==> config.mk <==
export PLATFORM = asap7
export DESIGN_NAME = task_enq_responder_flat
export DESIGN_NICKNAME = d
export VERILOG_FILES = /design/src/rtl/swarm_pkg.sv /design/src/rtl/reg_bus_if.sv /design/src/rtl/task_enq_responder.sv /design/src/flat_wrapper.sv
export SDC_FILE = /design/constraint.sdc
export NUM_CORES = 1
export LEC_CHECK = 0
export ABC_AREA = 0
export ABC_CLOCK_PERIOD_IN_PS = 685
export BUFFER_PORTS_ARGS = -buffer_cell BUFx4_ASAP7_75t_R
export CAP_MARGIN = 5
export CORE_MARGIN = 2.5
export CORE_UTILIZATION = 58
export CORNER = TC
export DETAILED_ROUTE_END_ITERATION = 10
export GPL_TIMING_DRIVEN = 0
export HOLD_SLACK_MARGIN = 5.0
export PLACE_DENSITY = 0.9
export SETUP_SLACK_MARGIN = 10.0
export SKIP_CTS_REPAIR_TIMING = 1
export SYNTH_ARGS = -nofsm -noshare
export SYNTH_HDL_FRONTEND = slang
export SYNTH_SLANG_ARGS = --single-unit
==> constraint.sdc <==
# times in ps, capacitances in fF
create_clock -name clk -period 685 [get_ports clk]
set_clock_uncertainty 5 [all_clocks]
set_input_delay 171.25 -clock clk [delete_from_list [all_inputs] [get_ports clk]]
set_output_delay 171.25 -clock clk [all_outputs]
set_load 5 [all_outputs]
==> src/rtl/swarm_pkg.sv <==
// rtl/swarm_pkg.sv - shared task, queue and register-map types for the task enqueue path
package swarm;

    localparam int LOG_TQ_SIZE = 4;
    localparam int REG_ADDR_W  = 8;
    localparam int REG_DATA_W  = 32;

    typedef logic [LOG_TQ_SIZE-1:0] tq_slot_t;
    typedef logic [7:0]             epoch_t;
    typedef logic [3:0]             tile_id_t;
    typedef logic [4:0]             tsb_entry_id_t;

    typedef struct packed {
        logic [31:0] ts;
        logic [15:0] fn_id;
        logic [31:0] arg;
    } task_t;

    localparam logic [REG_ADDR_W-1:0] TQ_UNTIED_RESERVE = 8'h10;
    localparam logic [REG_ADDR_W-1:0] TER_N_ACK         = 8'h20;
    localparam logic [REG_ADDR_W-1:0] TER_N_NACK        = 8'h24;
    localparam logic [REG_ADDR_W-1:0] TER_CLEAR         = 8'h28;

    typedef enum logic [1:0] {
        TER_IDLE  = 2'd0,
        TER_ALLOC = 2'd1,
        TER_RESP  = 2'd2
    } ter_state_e;

    // Untied tasks must leave `reserve` slots free so tied tasks can always make progress.
    function automatic logic ter_admit(input logic                 tied,
                                       input logic [LOG_TQ_SIZE:0] free,
                                       input logic [LOG_TQ_SIZE:0] reserve);
        return tied ? (free != '0) : (free > reserve);
    endfunction

endpackage

==> src/rtl/reg_bus_if.sv <==
// rtl/reg_bus_if.sv - simple register bus: single-cycle write, read data one cycle after arvalid
interface reg_bus_t;
    import swarm::*;

    logic                  wvalid;
    logic [REG_ADDR_W-1:0] waddr;
    logic [REG_DATA_W-1:0] wdata;
    logic                  arvalid;
    logic [REG_ADDR_W-1:0] araddr;
    logic                  rvalid;
    logic [REG_DATA_W-1:0] rdata;

    modport slave  (input wvalid, waddr, wdata, arvalid, araddr, output rvalid, rdata);
    modport master (output wvalid, waddr, wdata, arvalid, araddr, input rvalid, rdata);
endinterface

==> src/rtl/task_enq_responder.sv <==
// rtl/task_enq_responder.sv - admits one remote task enqueue at a time and answers with ack/nack
module task_enq_responder
    import swarm::*;
#(
    parameter int TILE_ID    = 0,
    parameter int STAT_WIDTH = 32
) (
    input  logic                 clk,
    input  logic                 rstn,

    input  logic                 s_valid,
    output logic                 s_ready,
    input  task_t                s_data,
    input  logic                 s_tied,
    input  tsb_entry_id_t        s_tsb_id,
    input  tile_id_t             s_src_tile,

    output logic                 tq_alloc_valid,
    input  logic                 tq_alloc_ready,
    output task_t                tq_alloc_data,
    output logic                 tq_alloc_tied,
    input  tq_slot_t             tq_slot,
    input  epoch_t               tq_epoch,
    input  logic [LOG_TQ_SIZE:0] tq_free,

    output logic                 m_resp_valid,
    input  logic                 m_resp_ready,
    output logic                 m_resp_ack,
    output tsb_entry_id_t        m_resp_tsb_id,
    output epoch_t               m_resp_epoch,
    output tq_slot_t             m_resp_tq_slot,
    output tile_id_t             m_resp_dest_tile,
    output tile_id_t             m_resp_src_tile,

    reg_bus_t.slave              reg_bus,

    output logic                 idle
);

    localparam logic [LOG_TQ_SIZE:0] RESERVE_RST = (LOG_TQ_SIZE + 1)'(2);

    ter_state_e              state_q, state_d;
    task_t                   task_q, task_d;
    logic                    tied_q, tied_d;
    tsb_entry_id_t           tsb_id_q, tsb_id_d;
    tile_id_t                src_tile_q, src_tile_d;
    logic                    ack_q, ack_d;
    tq_slot_t                slot_q, slot_d;
    epoch_t                  epoch_q, epoch_d;
    logic [STAT_WIDTH-1:0]   n_ack_q, n_ack_d;
    logic [STAT_WIDTH-1:0]   n_nack_q, n_nack_d;
    logic [LOG_TQ_SIZE:0]    reserve_q, reserve_d;
    logic                    rvalid_q, rvalid_d;
    logic [REG_DATA_W-1:0]   rdata_q, rdata_d;

    logic accept, resp_hs, clear_wr;

    assign s_ready = (state_q == TER_IDLE) || ((state_q == TER_RESP) && m_resp_ready);
    assign accept  = s_valid && s_ready;
    assign resp_hs = (state_q == TER_RESP) && m_resp_ready;
    assign clear_wr = reg_bus.wvalid && (reg_bus.waddr == TER_CLEAR);

    always_comb begin
        state_d    = state_q;
        task_d     = task_q;
        tied_d     = tied_q;
        tsb_id_d   = tsb_id_q;
        src_tile_d = src_tile_q;
        ack_d      = ack_q;
        slot_d     = slot_q;
        epoch_d    = epoch_q;
        n_ack_d    = n_ack_q;
        n_nack_d   = n_nack_q;
        reserve_d  = reserve_q;

        case (state_q)
            TER_ALLOC: begin
                if (tq_alloc_ready) begin
                    slot_d  = tq_slot;
                    epoch_d = tq_epoch;
                    ack_d   = 1'b1;
                    state_d = TER_RESP;
                end
            end
            TER_RESP: begin
                if (m_resp_ready) state_d = TER_IDLE;
            end
            default: ;
        endcase

        // A new request may overwrite the response registers only once the old response is taken.
        if (accept) begin
            task_d     = s_data;
            tied_d     = s_tied;
            tsb_id_d   = s_tsb_id;
            src_tile_d = s_src_tile;
            if (ter_admit(s_tied, tq_free, reserve_q)) begin
                state_d = TER_ALLOC;
            end else begin
                state_d = TER_RESP;
                ack_d   = 1'b0;
                slot_d  = '0;
                epoch_d = '0;
            end
        end

        if (resp_hs) begin
            if (ack_q && (n_ack_q != '1))   n_ack_d  = n_ack_q + 1'b1;
            if (!ack_q && (n_nack_q != '1)) n_nack_d = n_nack_q + 1'b1;
        end
        if (clear_wr) begin
            n_ack_d  = '0;
            n_nack_d = '0;
        end

        if (reg_bus.wvalid && (reg_bus.waddr == TQ_UNTIED_RESERVE)) begin
            reserve_d = (|reg_bus.wdata[REG_DATA_W-1:LOG_TQ_SIZE+1]) ? '1
                                                                     : reg_bus.wdata[LOG_TQ_SIZE:0];
        end
    end

    always_comb begin
        rvalid_d = reg_bus.arvalid;
        rdata_d  = '0;
        if (reg_bus.arvalid) begin
            case (reg_bus.araddr)
                TER_N_ACK:  rdata_d = REG_DATA_W'(n_ack_q);
                TER_N_NACK: rdata_d = REG_DATA_W'(n_nack_q);
                default:    rdata_d = '0;
            endcase
        end
    end

    always_ff @(posedge clk or negedge rstn) begin
        if (!rstn) begin
            state_q    <= TER_IDLE;
            task_q     <= '0;
            tied_q     <= 1'b0;
            tsb_id_q   <= '0;
            src_tile_q <= '0;
            ack_q      <= 1'b0;
            slot_q     <= '0;
            epoch_q    <= '0;
            n_ack_q    <= '0;
            n_nack_q   <= '0;
            reserve_q  <= RESERVE_RST;
            rvalid_q   <= 1'b0;
            rdata_q    <= '0;
        end else begin
            state_q    <= state_d;
            task_q     <= task_d;
            tied_q     <= tied_d;
            tsb_id_q   <= tsb_id_d;
            src_tile_q <= src_tile_d;
            ack_q      <= ack_d;
            slot_q     <= slot_d;
            epoch_q    <= epoch_d;
            n_ack_q    <= n_ack_d;
            n_nack_q   <= n_nack_d;
            reserve_q  <= reserve_d;
            rvalid_q   <= rvalid_d;
            rdata_q    <= rdata_d;
        end
    end

    assign tq_alloc_valid   = (state_q == TER_ALLOC);
    assign tq_alloc_data    = task_q;
    assign tq_alloc_tied    = tied_q;
    assign m_resp_valid     = (state_q == TER_RESP);
    assign m_resp_ack       = ack_q;
    assign m_resp_tsb_id    = tsb_id_q;
    assign m_resp_epoch     = epoch_q;
    assign m_resp_tq_slot   = slot_q;
    assign m_resp_dest_tile = src_tile_q;
    assign m_resp_src_tile  = tile_id_t'(TILE_ID);
    assign reg_bus.rvalid   = rvalid_q;
    assign reg_bus.rdata    = rdata_q;
    assign idle             = (state_q == TER_IDLE);

endmodule

==> src/flat_wrapper.sv <==
// flat-port wrapper written by rule: the top's interface ports become plain ports
module task_enq_responder_flat import swarm::*;
#(
    parameter int TILE_ID    = 0,
    parameter int STAT_WIDTH = 32
)
  (clk, rstn, s_valid, s_ready, s_data, s_tied, s_tsb_id, s_src_tile, tq_alloc_valid, tq_alloc_ready, tq_alloc_data, tq_alloc_tied, tq_slot, tq_epoch, tq_free, m_resp_valid, m_resp_ready, m_resp_ack, m_resp_tsb_id, m_resp_epoch, m_resp_tq_slot, m_resp_dest_tile, m_resp_src_tile, idle, reg_bus_wvalid, reg_bus_waddr, reg_bus_wdata, reg_bus_arvalid, reg_bus_araddr, reg_bus_rvalid, reg_bus_rdata);
  reg_bus_t reg_bus_i ();
  input  logic clk;
  input  logic rstn;
  input  logic s_valid;
  output logic s_ready;
  input  task_t s_data;
  input  logic s_tied;
  input  tsb_entry_id_t s_tsb_id;
  input  tile_id_t s_src_tile;
  output logic tq_alloc_valid;
  input  logic tq_alloc_ready;
  output task_t tq_alloc_data;
  output logic tq_alloc_tied;
  input  tq_slot_t tq_slot;
  input  epoch_t tq_epoch;
  input  logic [LOG_TQ_SIZE:0] tq_free;
  output logic m_resp_valid;
  input  logic m_resp_ready;
  output logic m_resp_ack;
  output tsb_entry_id_t m_resp_tsb_id;
  output epoch_t m_resp_epoch;
  output tq_slot_t m_resp_tq_slot;
  output tile_id_t m_resp_dest_tile;
  output tile_id_t m_resp_src_tile;
  output logic idle;
  input wire logic [$bits(reg_bus_i.wvalid)-1:0] reg_bus_wvalid;
  input wire logic [$bits(reg_bus_i.waddr)-1:0] reg_bus_waddr;
  input wire logic [$bits(reg_bus_i.wdata)-1:0] reg_bus_wdata;
  input wire logic [$bits(reg_bus_i.arvalid)-1:0] reg_bus_arvalid;
  input wire logic [$bits(reg_bus_i.araddr)-1:0] reg_bus_araddr;
  output wire logic [$bits(reg_bus_i.rvalid)-1:0] reg_bus_rvalid;
  output wire logic [$bits(reg_bus_i.rdata)-1:0] reg_bus_rdata;
  assign reg_bus_i.wvalid = reg_bus_wvalid;
  assign reg_bus_i.waddr = reg_bus_waddr;
  assign reg_bus_i.wdata = reg_bus_wdata;
  assign reg_bus_i.arvalid = reg_bus_arvalid;
  assign reg_bus_i.araddr = reg_bus_araddr;
  assign reg_bus_rvalid = reg_bus_i.rvalid;
  assign reg_bus_rdata = reg_bus_i.rdata;
  task_enq_responder #(.TILE_ID(TILE_ID), .STAT_WIDTH(STAT_WIDTH)) u_core (.clk(clk), .rstn(rstn), .s_valid(s_valid), .s_ready(s_ready), .s_data(s_data), .s_tied(s_tied), .s_tsb_id(s_tsb_id), .s_src_tile(s_src_tile), .tq_alloc_valid(tq_alloc_valid), .tq_alloc_ready(tq_alloc_ready), .tq_alloc_data(tq_alloc_data), .tq_alloc_tied(tq_alloc_tied), .tq_slot(tq_slot), .tq_epoch(tq_epoch), .tq_free(tq_free), .m_resp_valid(m_resp_valid), .m_resp_ready(m_resp_ready), .m_resp_ack(m_resp_ack), .m_resp_tsb_id(m_resp_tsb_id), .m_resp_epoch(m_resp_epoch), .m_resp_tq_slot(m_resp_tq_slot), .m_resp_dest_tile(m_resp_dest_tile), .m_resp_src_tile(m_resp_src_tile), .reg_bus(reg_bus_i), .idle(idle));
endmodule
======== After elaboration in Yosys (flattened, before gate mapping) ========
Index checks and enable logic that the tools add are counted.
Widths: inputs -> output; s select.
operators by class
  add/sub/neg operators ................... 2
  $lt $le $gt $ge ......................... 1
  equality and inequality tests ........... 10
  multiplexer cells ....................... 27
  reduce and logical (&&, ||, !) cells .... 18
operators by type and width
  kind                   count
  $mux 32                7
  $add 32x1->32 const B  2
  $ne 32x32->1 const B   2
  $pmux 32 s2            1
  $mux 8                 4
  $reduce_or 27->1       1
  $eq 8x6->1 const B     3
  $mux 4                 4
  $eq 8x5->1 const B     1
  $mux 2                 4
  $logic_and 1x1->1      6
  $ne 3x1->1 const B     2
  $reduce_bool 2->1      3
  $gt 5x5->1             1
  $mux 1                 5
  $mux 5                 1
  $reduce_bool 5->1      1
  $pmux 2 s2             1
  $reduce_and 2->1       2
  $reduce_and 3->1       1
  $reduce_bool 3->1      1
  $eq 2x1->1 const B     1
  $eq 2x2->1 const B     1
  $logic_not 2->1        1
  2 further kinds        2
word-level totals
  register bits ........................... 207
  input bits .............................. 162
  output and inout bits ................... 144

======== Longest topological paths before layout ========
Gate-level depths: netlist of run 1.
  depth after elaboration ................. 6
  mapped depth ............................ 9
  gate-level depth less buffers ........... 6

======== Worst setup path after synthesis of run 1 ========
Ideal clock, no wire load.
  kind .................................... input -> output
  from .................................... in m_resp_ready
  to ...................................... out s_ready
  data arrival time ....................... 263.6 ps
  data required time ...................... 508.8 ps
  setup slack ............................. 245.1 ps
  stages on the path ...................... 3
  buffers on the path ..................... 2
  cells stage by stage .................... OA21x2 -> BUFx2 -> BUFx2
between the ends
  longest elaborated chain between the ends .. 2
ends and longest elaborated chain
  what               RTL line                  RTL
  from (decl)        flat_wrapper.sv:25        input logic m_resp_ready;
  $logic_and 1x1->1  task_enq_responder.sv:58  assign s_ready = (state_q == TER_IDLE) || ((state_q == TER_RESP) && m_resp_ready);
  $logic_or 1x1->1   task_enq_responder.sv:58
  to (decl)          flat_wrapper.sv:12        output logic s_ready;
No other way between the ends.

======== Worst setup path in the final report of run 1 ========
Same ends and word-level chain as after synthesis.

==> metrics.md, run 1 <==
| Metric | Value |
|---|---|
| Status | `completed` |
| Min-delay worst type | `reg -> reg` |
| Via count | `11.8k` |
| Drt initial violations | `between 300 and 400` |
| Root buffer cell | `BUFx4` |
| Die ar. | `between 400 and 500 sq um` |
| Synth area leader | `DFFASRHQNx1` |
| Die Y | `between 20 and 25 um` |
| CTS Sinks | `between 200 and 250` |
| Grt ovf | `0` |
| Sequential element share of the synthesized area | `0.543` |
| Final Hold Vio Count | `0` |
| Layout area overhead | `35.2%` |
| CP max stage delay | `40 ps` |
| CP Max Fanout | `10` |
| TritonCTS clock tree | `done` |
| Slew @ Worst Pin | `161 ps` |
| Yosys warnings | `1` |
| Ratio of cells with drive above 1 in the final layout | `0.342` |
| Distinct cells, synth | `31` |
| Setup TNS | `0 ps` |
| # diodes | `0` |
| Commonest cells after routing, fill and taps aside | `302 x BUFx4, 207 x DFFASRHQNx1, 207 x TIEHIx1` |
| Drt drc | `0` |
| Tcrit/Tclk final | `0.753` |
| CTS buffer count | `25` |
| Reg2reg path depth | `6` |
| Post-route ant nets | `0` |
| Final setup viols | `0` |
| Leakage | `around 170 nW` |
| First-pass GRT wire length | `slightly above 6000 um` |
| Minimum hold slack | `roughly 60 ps` |
| Share of the synthesized area in the top cell type | `0.543` |
| Min Tclk post-route | `between 500 and 600 ps` |
| Largest net degree at the start of global routing | `74` |
| Total GRT Usage | `0.110` |
| DR WL M3 | `between 1500 and 2000 um` |
| CP Capture Type | `output port` |
| Startpoint types | `input port` |
| Hold Path Cell Cnt | `1` |
| Post-Route WL | `4140 um` |
| Die W | `about 21 um` |
| MaxCap Viol Count | `0` |
| Clk slew on worst S/H paths | `between 15 and 20 ps` |
| Fmax | `slightly below 2 GHz` |
| WP data required | `~500 ps` |
| Hold Path Origin | `u_core.n_ack_q[31]` |
| Largest family of logic cells by synthesized area | `simple AND/OR/NAND/NOR gates` |
| Initial core utilization | `0.597` |
| R2r startpoint | `u_core.n_nack_q[0]` |
| Commonest non-fill, non-tap cell in the layout | `BUFx4` |
| Core Footprint | `around 240 sq um` |
| Power per cell area | `3290 nW/um^2` |
| CTS H-tree depth | `1` |
| Pwr Total | `approximately 640 uW` |
| Synthesized instance count | `about 990` |
| Syn Area/Cell | `approximately 0.15 sq um` |
| Vias in the first global route | `between 10k and 15k` |
| Clock Latency Late Sink | `96 ps` |
| Simple-gate share of the synthesized area | `0.200` |
| Max transition margin | `0.497` |
| DR WL/cell | `about 2.5 um` |
| Data arrival, critical path | `339 ps` |
| HPWL after detailed placement | `approximately 3300 um` |
| VDD IR max | `2.20 mV` |
| Adder-cell share of the synthesized area | `0` |
| Ports | `roughly 310` |
| Gpl congestion | `just under 0.6` |
| Crit-path slowest cell | `BUFx2` |
| Compound-cell area share of the yosys netlist | `0.146` |
| Top post-synthesis cells by area | `DFFASRHQNx1 54%, AND3x1 6.9%, AO21x1 5.6%` |
| Critical path type | `in -> out` |
| M2 WL | `~1200 um` |
| Cell area after synthesis | `144 sq um` |
| RSZ-0062 raised after global routing | `false` |
| Max Buffers Root-to-Sink | `3` |
| Setup ws final | `between 150 and 200 ps` |
| FF+latch count, synth | `207` |
| WL M4 | `710 um` |
| Max Slew Vio Count | `0` |
| Critical-path cell list | `BUFx4 -> OA21x2 -> BUFx2 -> BUFx2 -> BUFx4` |
| Reg2reg end | `u_core.n_nack_q[31]` |
| Fin nets | `between 1.5k and 2k` |
| WHS Endpoint | `u_core.n_ack_q[31]` |
| IO Port Bufs | `300` |
| Rows | `57` |
| TritonRoute pass-1 iters | `4` |
| R2r setup slk | `between 200 and 300 ps` |
| Vias per inst | `a little over 7` |
| Pre-CTS setup slack | `between 150 and 200 ps` |
| XOR/XNOR Fraction of Synth Area | `0.0179` |
==> worst max-delay path: cells and delay by family <==
family / cells / cell delay (ps)
buffers and inverters: 4 / 137
AOI/OAI and AO/OA: 1 / 28
==> layout make-up <==
type	instances	area [sq um]
sequential	207	78.5
multi-input combinational	530	52.5
fill	1143	46.5
timing repair buffer	302	31.5
tie	211	9.23
inverter	183	8.00
clock buffer	42	6.69
buffer	71	5.37
tap	114	3.32
clock inverter	3	0.219
==> registers in the layout, indices dropped and copies added, names as in the netlist <==
register                 cells
u_core.m_resp_dest_tile      4
u_core.state_q               2
u_core.tq_alloc_data        80
u_core.reg_bus.rvalid        1
u_core.m_resp_ack            1
u_core.reserve_q             5
u_core.n_ack_q              32
u_core.reg_bus.rdata        32
u_core.n_nack_q             32
u_core.m_resp_tq_slot        4
u_core.m_resp_epoch          8
u_core.m_resp_tsb_id         5
u_core.tq_alloc_tied         1
==> synth_stat cells <==
cell type	count
DFFASRHQNx1	207
INVx1	183
AND3x1	114
AO21x1	92
BUFx2	64
OR4x1	59
OA211x2	57
NAND2x1	51
OR3x1	30
OAI21x1	26
AND2x2	20
OR5x1	14
OR2x2	12
XOR2x2	10
NOR2x1	8
OA21x2	8
AOI21x1	7
BUFx3	5
XNOR2x2	5
AOI211x1	4
NOR3x1	3
OAI22x1	3
AND4x1	2
AOI22x1	2
AO221x1	1
AO32x1	1
BUFx4f	1
BUFx6f	1
TIEHIx1	1
TIELOx1	1
XNOR2x1	1
==> kinds of logic (layout without fill, tap and decap cells) <==
family,count (synthesis),after routing
compound gates,201,201
simple gates,313,313
buf+inv,254,601
flops,207,207
xor+xnor,16,16
other cells,2,211
==> layer usage <==
metal	global-route usage	vias to the layer above
M4	0.0560	228
M1	-	4184
M7	0	-
M6	0	2
M5	0.0518	2
M2	0.223	6239
M3	0.215	1114
==> worst max-delay path by stage <==
stage,slack [ps],start,endpoint,cells past startpoint
2_1_floorplan,245,m_resp_ready,s_ready,3
3_3_place_gp,171,m_resp_ready,s_ready,5
3_5_place_dp,171,m_resp_ready,s_ready,5
4_1_cts,171,m_resp_ready,s_ready,5
5_1_grt,165,u_core.state_q[0],s_ready,5
6_report,169,m_resp_ready,s_ready,5
==> power breakdown <==
part,total [mW],internal [mW],switching [mW]
clock,0.313,0.187,0.126
sequential,0.249,0.237,0.0116
combinational,0.0805,0.0407,0.0397
==> through the flow <==
| step | util | instances | instance area (sq um) |
|---|---|---|---|
| 2_1_floorplan | - | 1202 | 154 |
| 3_3_place_gp | 0.775 | 1616 | 188 |
| 3_5_place_dp | 0.779 | 1618 | 188 |
| 4_1_cts | 0.808 | 1663 | 195 |
| 5_1_grt | 0.808 | 1663 | 195 |
| 6_report | 0.808 | 1663 | 195 |
(Power assumes the default switching activity.)
==> inputs of run 2 (changes only) <==
--- a/config.mk
+++ b/config.mk
@@ -5,17 +5,17 @@
 export SDC_FILE = /design/constraint.sdc
 export NUM_CORES = 1
 export LEC_CHECK = 0
-export ABC_AREA = 0
-export ABC_CLOCK_PERIOD_IN_PS = 685
+export ABC_AREA = 1
+export ABC_CLOCK_PERIOD_IN_PS = 450
 export BUFFER_PORTS_ARGS = -buffer_cell BUFx4_ASAP7_75t_R
 export CAP_MARGIN = 5
 export CORE_MARGIN = 2.5
-export CORE_UTILIZATION = 58
+export CORE_UTILIZATION = 50
 export CORNER = TC
 export DETAILED_ROUTE_END_ITERATION = 10
 export GPL_TIMING_DRIVEN = 0
 export HOLD_SLACK_MARGIN = 5.0
-export PLACE_DENSITY = 0.9
+export PLACE_DENSITY = 0.81
 export SETUP_SLACK_MARGIN = 10.0
 export SKIP_CTS_REPAIR_TIMING = 1
 export SYNTH_ARGS = -nofsm -noshare
==> constraint.sdc (replaced) <==
# times in ps, capacitances in fF
create_clock -name clk -period 450 [get_ports clk]
set_clock_uncertainty 5 [all_clocks]
set_input_delay 112.5 -clock clk [delete_from_list [all_inputs] [get_ports clk]]
set_output_delay 112.5 -clock clk [all_outputs]
set_load 5 [all_outputs]
==> metrics.md, run 2 <==
| Metric | Value |
|---|---|
| Status | `completed` |
| CP max stage delay | `75 ps (+35 ps)` |
| CP top delay family | `buffers and inverters` |
| # diodes | `0 (unchanged)` |
| Footprint of the multi-input gates | `77.6 sq um (+48%)` |
| Hold Path Origin | `reg_bus_arvalid` |
| Power per cell area | `11100 nW/um^2 (+240%)` |
| Finished Cell Area | `223 sq um (+14%)` |
| Layout area overhead | `30.0%` |
| Top post-synthesis cells by area | `DFFASRHQNx1 46%, NOR2x1 7.1%, AO21x1 6.9%` |
| CP Capture Type | `output port` |
| Sequential Area | `78.5 sq um (unchanged)` |
| Post-Route WL | `4810 um (+16%)` |
| R2r startpoint | `u_core.n_nack_q[1]` |
| Sequential element share of the synthesized area | `0.457 (-0.0867)` |
| Gate power share | `0.495 (+0.370)` |
| Leakage | `174 nW (+1.9%)` |
| CTS H-tree depth | `1 (unchanged)` |
| Min Tclk post-route | `420 ps` |
| Pre-CTS setup slack | `29.1 ps (-142 ps)` |
| Fmax | `~2.4 GHz` |
| Post-layout util | `0.669 (-0.139)` |
| Critical-path cell list | `OAI21x1 -> INVx2 -> BUFx2 -> BUFx4` |
| Startpoint types | `register` |
| Max Buffers Root-to-Sink | `3 (unchanged)` |
| CP Max Fanout | `10 (unchanged)` |
| Critical path type | `reg -> out` |
| Post-route ant nets | `0 (unchanged)` |
| Part of the power in registers | `0.315 (-0.072)` |
| HPWL after detailed placement | `3950 um (+20%)` |
| Synth top cells by count | `246 x INVx1, 207 x DFFASRHQNx1, 140 x NOR2x1, 136 x AO21x1, 121 x AND3x1` |
| Ratio of cells with drive above 1 in the final layout | `0.305 (-0.0375)` |
| Ports | `306 (unchanged)` |
| Fin nets | `2019 (+19%)` |
| First-pass GRT wire length | `7100 um (+17%)` |
| Total GRT Usage | `0.101 (-0.00992)` |
| FF+latch count, synth | `207 (unchanged)` |
| Largest register FFs | `80 (unchanged)` |
| Synth area leader | `DFFASRHQNx1` |
| Placed cells | `1961 (+21%)` |
| Core Footprint | `334 sq um (+38%)` |
| Max transition margin | `0.536 (+0.0394)` |
| Syn Area/Cell | `0.131 sq um (-10%)` |
| Share of the synthesized area in the top cell type | `0.457 (-0.0867)` |
| Reg2reg end | `u_core.n_nack_q[25]` |
| Rows | `67 (+18%)` |
| Clk slew on worst S/H paths | `15 ps (about the same)` |
| Vias per inst | `6.73 (-4.9%)` |
| Gpl congestion | `0.602 (+1.2%)` |
| VDD IR max | `3.66 mV (+66%)` |
| Drt initial violations | `288 (-17%)` |
| Vias in the first global route | `12.2k (+15%)` |
| Drt drc | `0 (unchanged)` |
| Post-Layout Cell Count | `2008 (+21%)` |
| RSZ-0062 raised after global routing | `false` |
| Post-DP Area | `216 sq um (+15%)` |
| Die ar. | `554 sq um (+28%)` |
| TritonCTS clock tree | `done` |
| Crit-path slowest cell | `DFFASRHQNx1` |
| Tcrit/Tclk final | `0.933` |
| CTS buffer count | `26 (+4.0%)` |
| Net Sw Power | `1.00 mW (+460%)` |
| Clock power frac | `0.190 (-0.297)` |
| Fill cells | `1794 (+57%)` |
| Grt ovf | `0 (unchanged)` |
| DR WL/cell | `2.39 um (-3.8%)` |
| WP data required | `333 ps (-176 ps)` |
| R2r setup slk | `88 ps (-201 ps)` |
| Yosys warnings | `1 (unchanged)` |
| Distinct cells, synth | `30 (-3.2%)` |
| Cell area after synthesis | `172 sq um (+19%)` |
| Ys async rst share | `1.00 (unchanged)` |
| Final Hold Vio Count | `0 (unchanged)` |
| CTS Sinks | `207 (unchanged)` |
| Switching part of the total | `0.405 (+0.129)` |
| Die W | `23.5 um (+13%)` |
| Root buffer cell | `BUFx4` |
| Die Y | `23.5 um (+13%)` |
| IO Port Bufs | `300 (unchanged)` |
| Most instantiated library cell after synthesis | `INVx1` |
| Clock Latency Late Sink | `99 ps (+3 ps)` |
| Setup TNS | `0 ps (unchanged)` |
| Min-delay worst type | `in -> reg` |
| WHS Endpoint | `u_core.reg_bus.rvalid` |
| Max Slew Vio Count | `0 (unchanged)` |
| Reg2reg path depth | `8 (+2)` |
| Cell internal pwr | `1.47 mW (+220%)` |
| TritonRoute pass-1 iters | `4 (unchanged)` |
| MaxCap Viol Count | `0 (unchanged)` |
| Initial core utilization | `0.514 (-0.0828)` |
| Slew @ Worst Pin | `148 ps (-12.6 ps)` |
| Via count | `13.5k (+15%)` |
| Data arrival, critical path | `302 ps (-37 ps)` |
| Final setup viols | `0 (unchanged)` |
| Commonest cells after routing, fill and taps aside | `302 x BUFx4, 245 x INVx1, 207 x DFFASRHQNx1, 207 x TIEHIx1, 140 x NOR2x1` |
| Synthesized instance count | `1316 (+33%)` |
| Main synth FF type | `DFFASRHQNx1` |
| Largest net degree at the start of global routing | `83 (+12%)` |
| Setup ws final | `30.3 ps (-139 ps)` |
| Hold Path Cell Cnt | `1 (unchanged)` |
| Worst path bufs/invs | `3 (-1)` |
| Commonest non-fill, non-tap cell in the layout | `BUFx4` |
## run 2: cell count changes in the layout (fill, tap and decap cells not counted), moves of 44 or more
cell,before,now
OA21x2,8,64
INVx1,183,245
AO21x1,92,136
AND2x2,20,72
OA211x2,57,0
OR4x1,59,10
NOR2x1,8,140
## run 2: per-stage QoR
stage / hold WS (ps) / power [mW]
floorplan: 54.7 / 1.60
global placement: 56.4 / 2.00
detailed placement: 57.1 / 2.01
CTS: 7.01 / 2.48
global route: 16.9 / 2.55
finish: 24.3 / 2.47
## run 2: cell type report
class                      instances  area share
timing repair buffer             304       0.142
buffer                            63      0.0219
clock inverter                     2    0.000653
tap                              134      0.0175
sequential                       207       0.351
tie                              211      0.0413
inverter                         247      0.0485
clock buffer                      43      0.0296
multi-input combinational        797       0.347
## run 2: cells by family (layout without fill, tap and decap cells)
family                    after synthesis  in the layout  synth area share
other                                   2            211          0.000509
and+or+nand+nor                       506            506             0.280
buffers and inverters                 310            659            0.0914
DFF                                   207            207             0.457
AOI/OAI and AO/OA                     290            290             0.170
xor gates and xnor gates                1              1          0.000933
## run 2: metal layers
| layer | global-route usage | wire length (um) | up-vias |
|---|---|---|---|
| M7 | 0 | 0 | - |
| M6 | 0 | 0 | 0 |
| M5 | 0.0403 | 323 | 0 |
| M4 | 0.0516 | 824 | 204 |
| M3 | 0.183 | 2060 | 1074 |
| M2 | 0.222 | 1600 | 7216 |
| M1 | - | - | 5025 |
## run 2: worst max path at each step
stage | start | end | slack [ps] | depth (start not counted)
6_report | u_core.state_q[0] | s_ready | 30 | 4
5_1_grt | u_core.state_q[0] | s_ready | 15 | 4
4_1_cts | u_core.state_q[1] | s_ready | 3 | 4
3_5_place_dp | reg_bus_waddr[0] | u_core.n_ack_q[24] | 29 | 8
3_3_place_gp | reg_bus_waddr[0] | u_core.n_ack_q[24] | 29 | 8
2_1_floorplan | reg_bus_waddr[0] | u_core.n_ack_q[23] | 105 | 7
## run 2: power groups by stage
stage,Clock (mW),Sequential [mW],Combinational [mW]
2_1_floorplan,0,0.780,0.819
3_3_place_gp,0,0.789,1.21
3_5_place_dp,0,0.791,1.22
4_1_cts,0.472,0.780,1.22
5_1_grt,0.494,0.787,1.27
6_report,0.470,0.779,1.22
==> inputs of run 3 (changes only) <==
--- a/config.mk
+++ b/config.mk
@@ -16,6 +16,7 @@
 export GPL_TIMING_DRIVEN = 0
 export HOLD_SLACK_MARGIN = 5.0
 export PLACE_DENSITY = 0.81
+export RECOVER_POWER = 25
 export SETUP_SLACK_MARGIN = 10.0
 export SKIP_CTS_REPAIR_TIMING = 1
 export SYNTH_ARGS = -nofsm -noshare
==> metrics.md, run 3 (synthesis results as in run 2) <==
| Metric | Value |
|---|---|
| Status | `finished with violations` |
| Violated checks | `max-slew violations` |
| Post-route ant nets | `0 (unchanged)` |
| Final setup viols | `0 (unchanged)` |
| CTS H-tree depth | `1 (unchanged)` |
| Drt initial violations | `273 (-5.2%)` |
| CP max stage delay | `75 ps (about the same)` |
| CP Capture Type | `output port` |
| CP Max Fanout | `10 (unchanged)` |
| Setup TNS | `0 ps (unchanged)` |
| Commonest non-fill, non-tap cell in the layout | `BUFx4` |
| Layout area overhead | `29.6%` |
| WP data required | `333 ps (about the same)` |
| M2 WL | `1610 um (+0.63%)` |
| Drt drc | `0 (unchanged)` |
| Leakage | `172 nW (-0.75%)` |
| First-pass GRT wire length | `7100 um (unchanged)` |
| Post-DP Area | `216 sq um (unchanged)` |
| RSZ-0062 raised after global routing | `false` |
| VDD IR max | `3.65 mV (-0.34%)` |
| # diodes | `0 (unchanged)` |
| Crit-path slowest cell | `DFFASRHQNx1` |
| Max transition margin | `-0.217 (-0.753)` |
| Min Tclk post-route | `419 ps (-0.418 ps)` |
| Post-Route WL | `4830 um (+0.44%)` |
| Largest register FFs | `80 (unchanged)` |
| Gpl congestion | `0.602 (unchanged)` |
| Fin nets | `2019 (unchanged)` |
| Total GRT Usage | `0.101 (unchanged)` |
| Clock Latency Late Sink | `99 ps (about the same)` |
| Reg2reg path depth | `9 (+1)` |
| Max Buffers Root-to-Sink | `3 (unchanged)` |
| Critical-path cell list | `OAI21x1 -> INVx2 -> BUFx2 -> BUFx4` |
| WHS Endpoint | `u_core.reg_bus.rvalid` |
| Ports | `306 (unchanged)` |
| Root buffer cell | `BUFx4` |
| Core Footprint | `334 sq um (unchanged)` |
| Fmax | `2.38 GHz (about the same)` |
| Reg2reg end | `u_core.n_nack_q[27]` |
| HPWL after detailed placement | `3950 um (unchanged)` |
| Hold Path Origin | `reg_bus_arvalid` |
| Min-delay worst type | `in -> reg` |
| TritonCTS clock tree | `done` |
| R2r setup slk | `86 ps (about the same)` |
| Power per cell area | `11100 nW/um^2 (+0.21%)` |
| Final Hold Vio Count | `0 (unchanged)` |
| Die W | `23.5 um (unchanged)` |
| TritonRoute pass-1 iters | `4 (unchanged)` |
| Vias in the first global route | `12.2k (unchanged)` |
| Ratio of cells with drive above 1 in the final layout | `0.305 (unchanged)` |
| Via count | `13.6k (+0.78%)` |
| Die Y | `23.5 um (unchanged)` |
| Hold Path Cell Cnt | `1 (unchanged)` |
| R2r startpoint | `u_core.n_nack_q[16]` |
| Finished Cell Area | `223 sq um (-0.33%)` |
| Data arrival, critical path | `302 ps (about the same)` |
| CTS buffer count | `26 (unchanged)` |
| Commonest cells after routing, fill and taps aside | `302 x BUFx4, 245 x INVx1, 207 x DFFASRHQNx1, 207 x TIEHIx1, 140 x NOR2x1` |
| Slew @ Worst Pin | `389 ps (+241 ps)` |
| Tcrit/Tclk final | `0.932 (about the same)` |
| Die ar. | `554 sq um (unchanged)` |
| CTS Sinks | `207 (unchanged)` |
| Startpoint types | `register` |
| Largest net degree at the start of global routing | `83 (unchanged)` |
| Critical path type | `reg -> out` |
| Max Slew Vio Count | `77 (+77)` |
| MaxCap Viol Count | `0 (unchanged)` |
| Setup ws final | `30.7 ps (+0.418 ps)` |
| DR WL M3 | `2070 um (+0.44%)` |
| WL M4 | `825 um (+0.12%)` |
| Clk slew on worst S/H paths | `15 ps (about the same)` |
| Grt ovf | `0 (unchanged)` |
| Pre-CTS setup slack | `29.1 ps (unchanged)` |
| Initial core utilization | `0.514 (unchanged)` |
| IO Port Bufs | `300 (unchanged)` |
| DR WL/cell | `2.40 um (+0.44%)` |
| Vias per inst | `6.79 (+0.78%)` |
| Rows | `67 (unchanged)` |
## run 3: cell types whose count changed in the layout (fill, tap and decap cells not counted)
cell    delta
BUFx24     -2
BUFx2      +2
## run 3: how the worst max path moves through the flow
stage	end	from	cells past startpoint	slack, ps
floorplan	u_core.n_ack_q[23]	reg_bus_waddr[0]	7	105
global route	s_ready	u_core.state_q[0]	4	15
CTS	s_ready	u_core.state_q[1]	4	3
finish	s_ready	u_core.state_q[0]	4	31
detailed placement	u_core.n_ack_q[24]	reg_bus_waddr[0]	8	29
global placement	u_core.n_ack_q[24]	reg_bus_waddr[0]	8	29
## run 3: final cells by class
class,instances,area [sq um]
Clock inverter,2,0.146
Timing Repair Buffer,304,31.0
Tie cell,211,9.23
Fill cell,1801,111
Multi-Input combinational cell,797,77.6
Inverter,247,10.8
Buffer,63,4.90
Tap cell,134,3.91
Clock buffer,43,6.62
Sequential cell,207,78.5
## run 3: power breakdown
| part | total (mW) | internal [mW] | switching [mW] |
|---|---|---|---|
| logic | 1.22 | 0.498 | 0.722 |
| registers | 0.780 | 0.695 | 0.0853 |
| clock network | 0.469 | 0.276 | 0.193 |
| total | 2.47 | 1.47 | 1.00 |
## run 3: critical path: cells and delay by family (launching register included)
family | cells | cell delay, ps
AO/OA/AOI/OAI | 1 | 20
buffers and inverters | 3 | 106
flip-flops | 1 | 75
## run 3: per-stage QoR
| step | hold slack, ps | power [mW] | util | instances |
|---|---|---|---|---|
| 6_report | 23.9 | 2.47 | 0.667 | 2008 |
| 5_1_grt | 16.9 | 2.55 | 0.667 | 2008 |
| 4_1_cts | 7.01 | 2.48 | 0.668 | 2006 |
| 3_5_place_dp | 57.1 | 2.01 | 0.648 | 1961 |
| 3_3_place_gp | 56.4 | 2.00 | 0.645 | 1959 |
| 2_1_floorplan | 54.7 | 1.60 | - | 1525 |
## run 3: metal layers
| layer | up-vias | share of wire | global-route usage |
|---|---|---|---|
| M2 | 7297 | 0.33 | 0.222 |
| M4 | 196 | 0.17 | 0.0516 |
| M7 | - | 0 | 0 |
| M3 | 1107 | 0.43 | 0.183 |
| M6 | 0 | 0 | 0 |
| M1 | 5025 | - | - |
| M5 | 0 | 0.067 | 0.0403 |
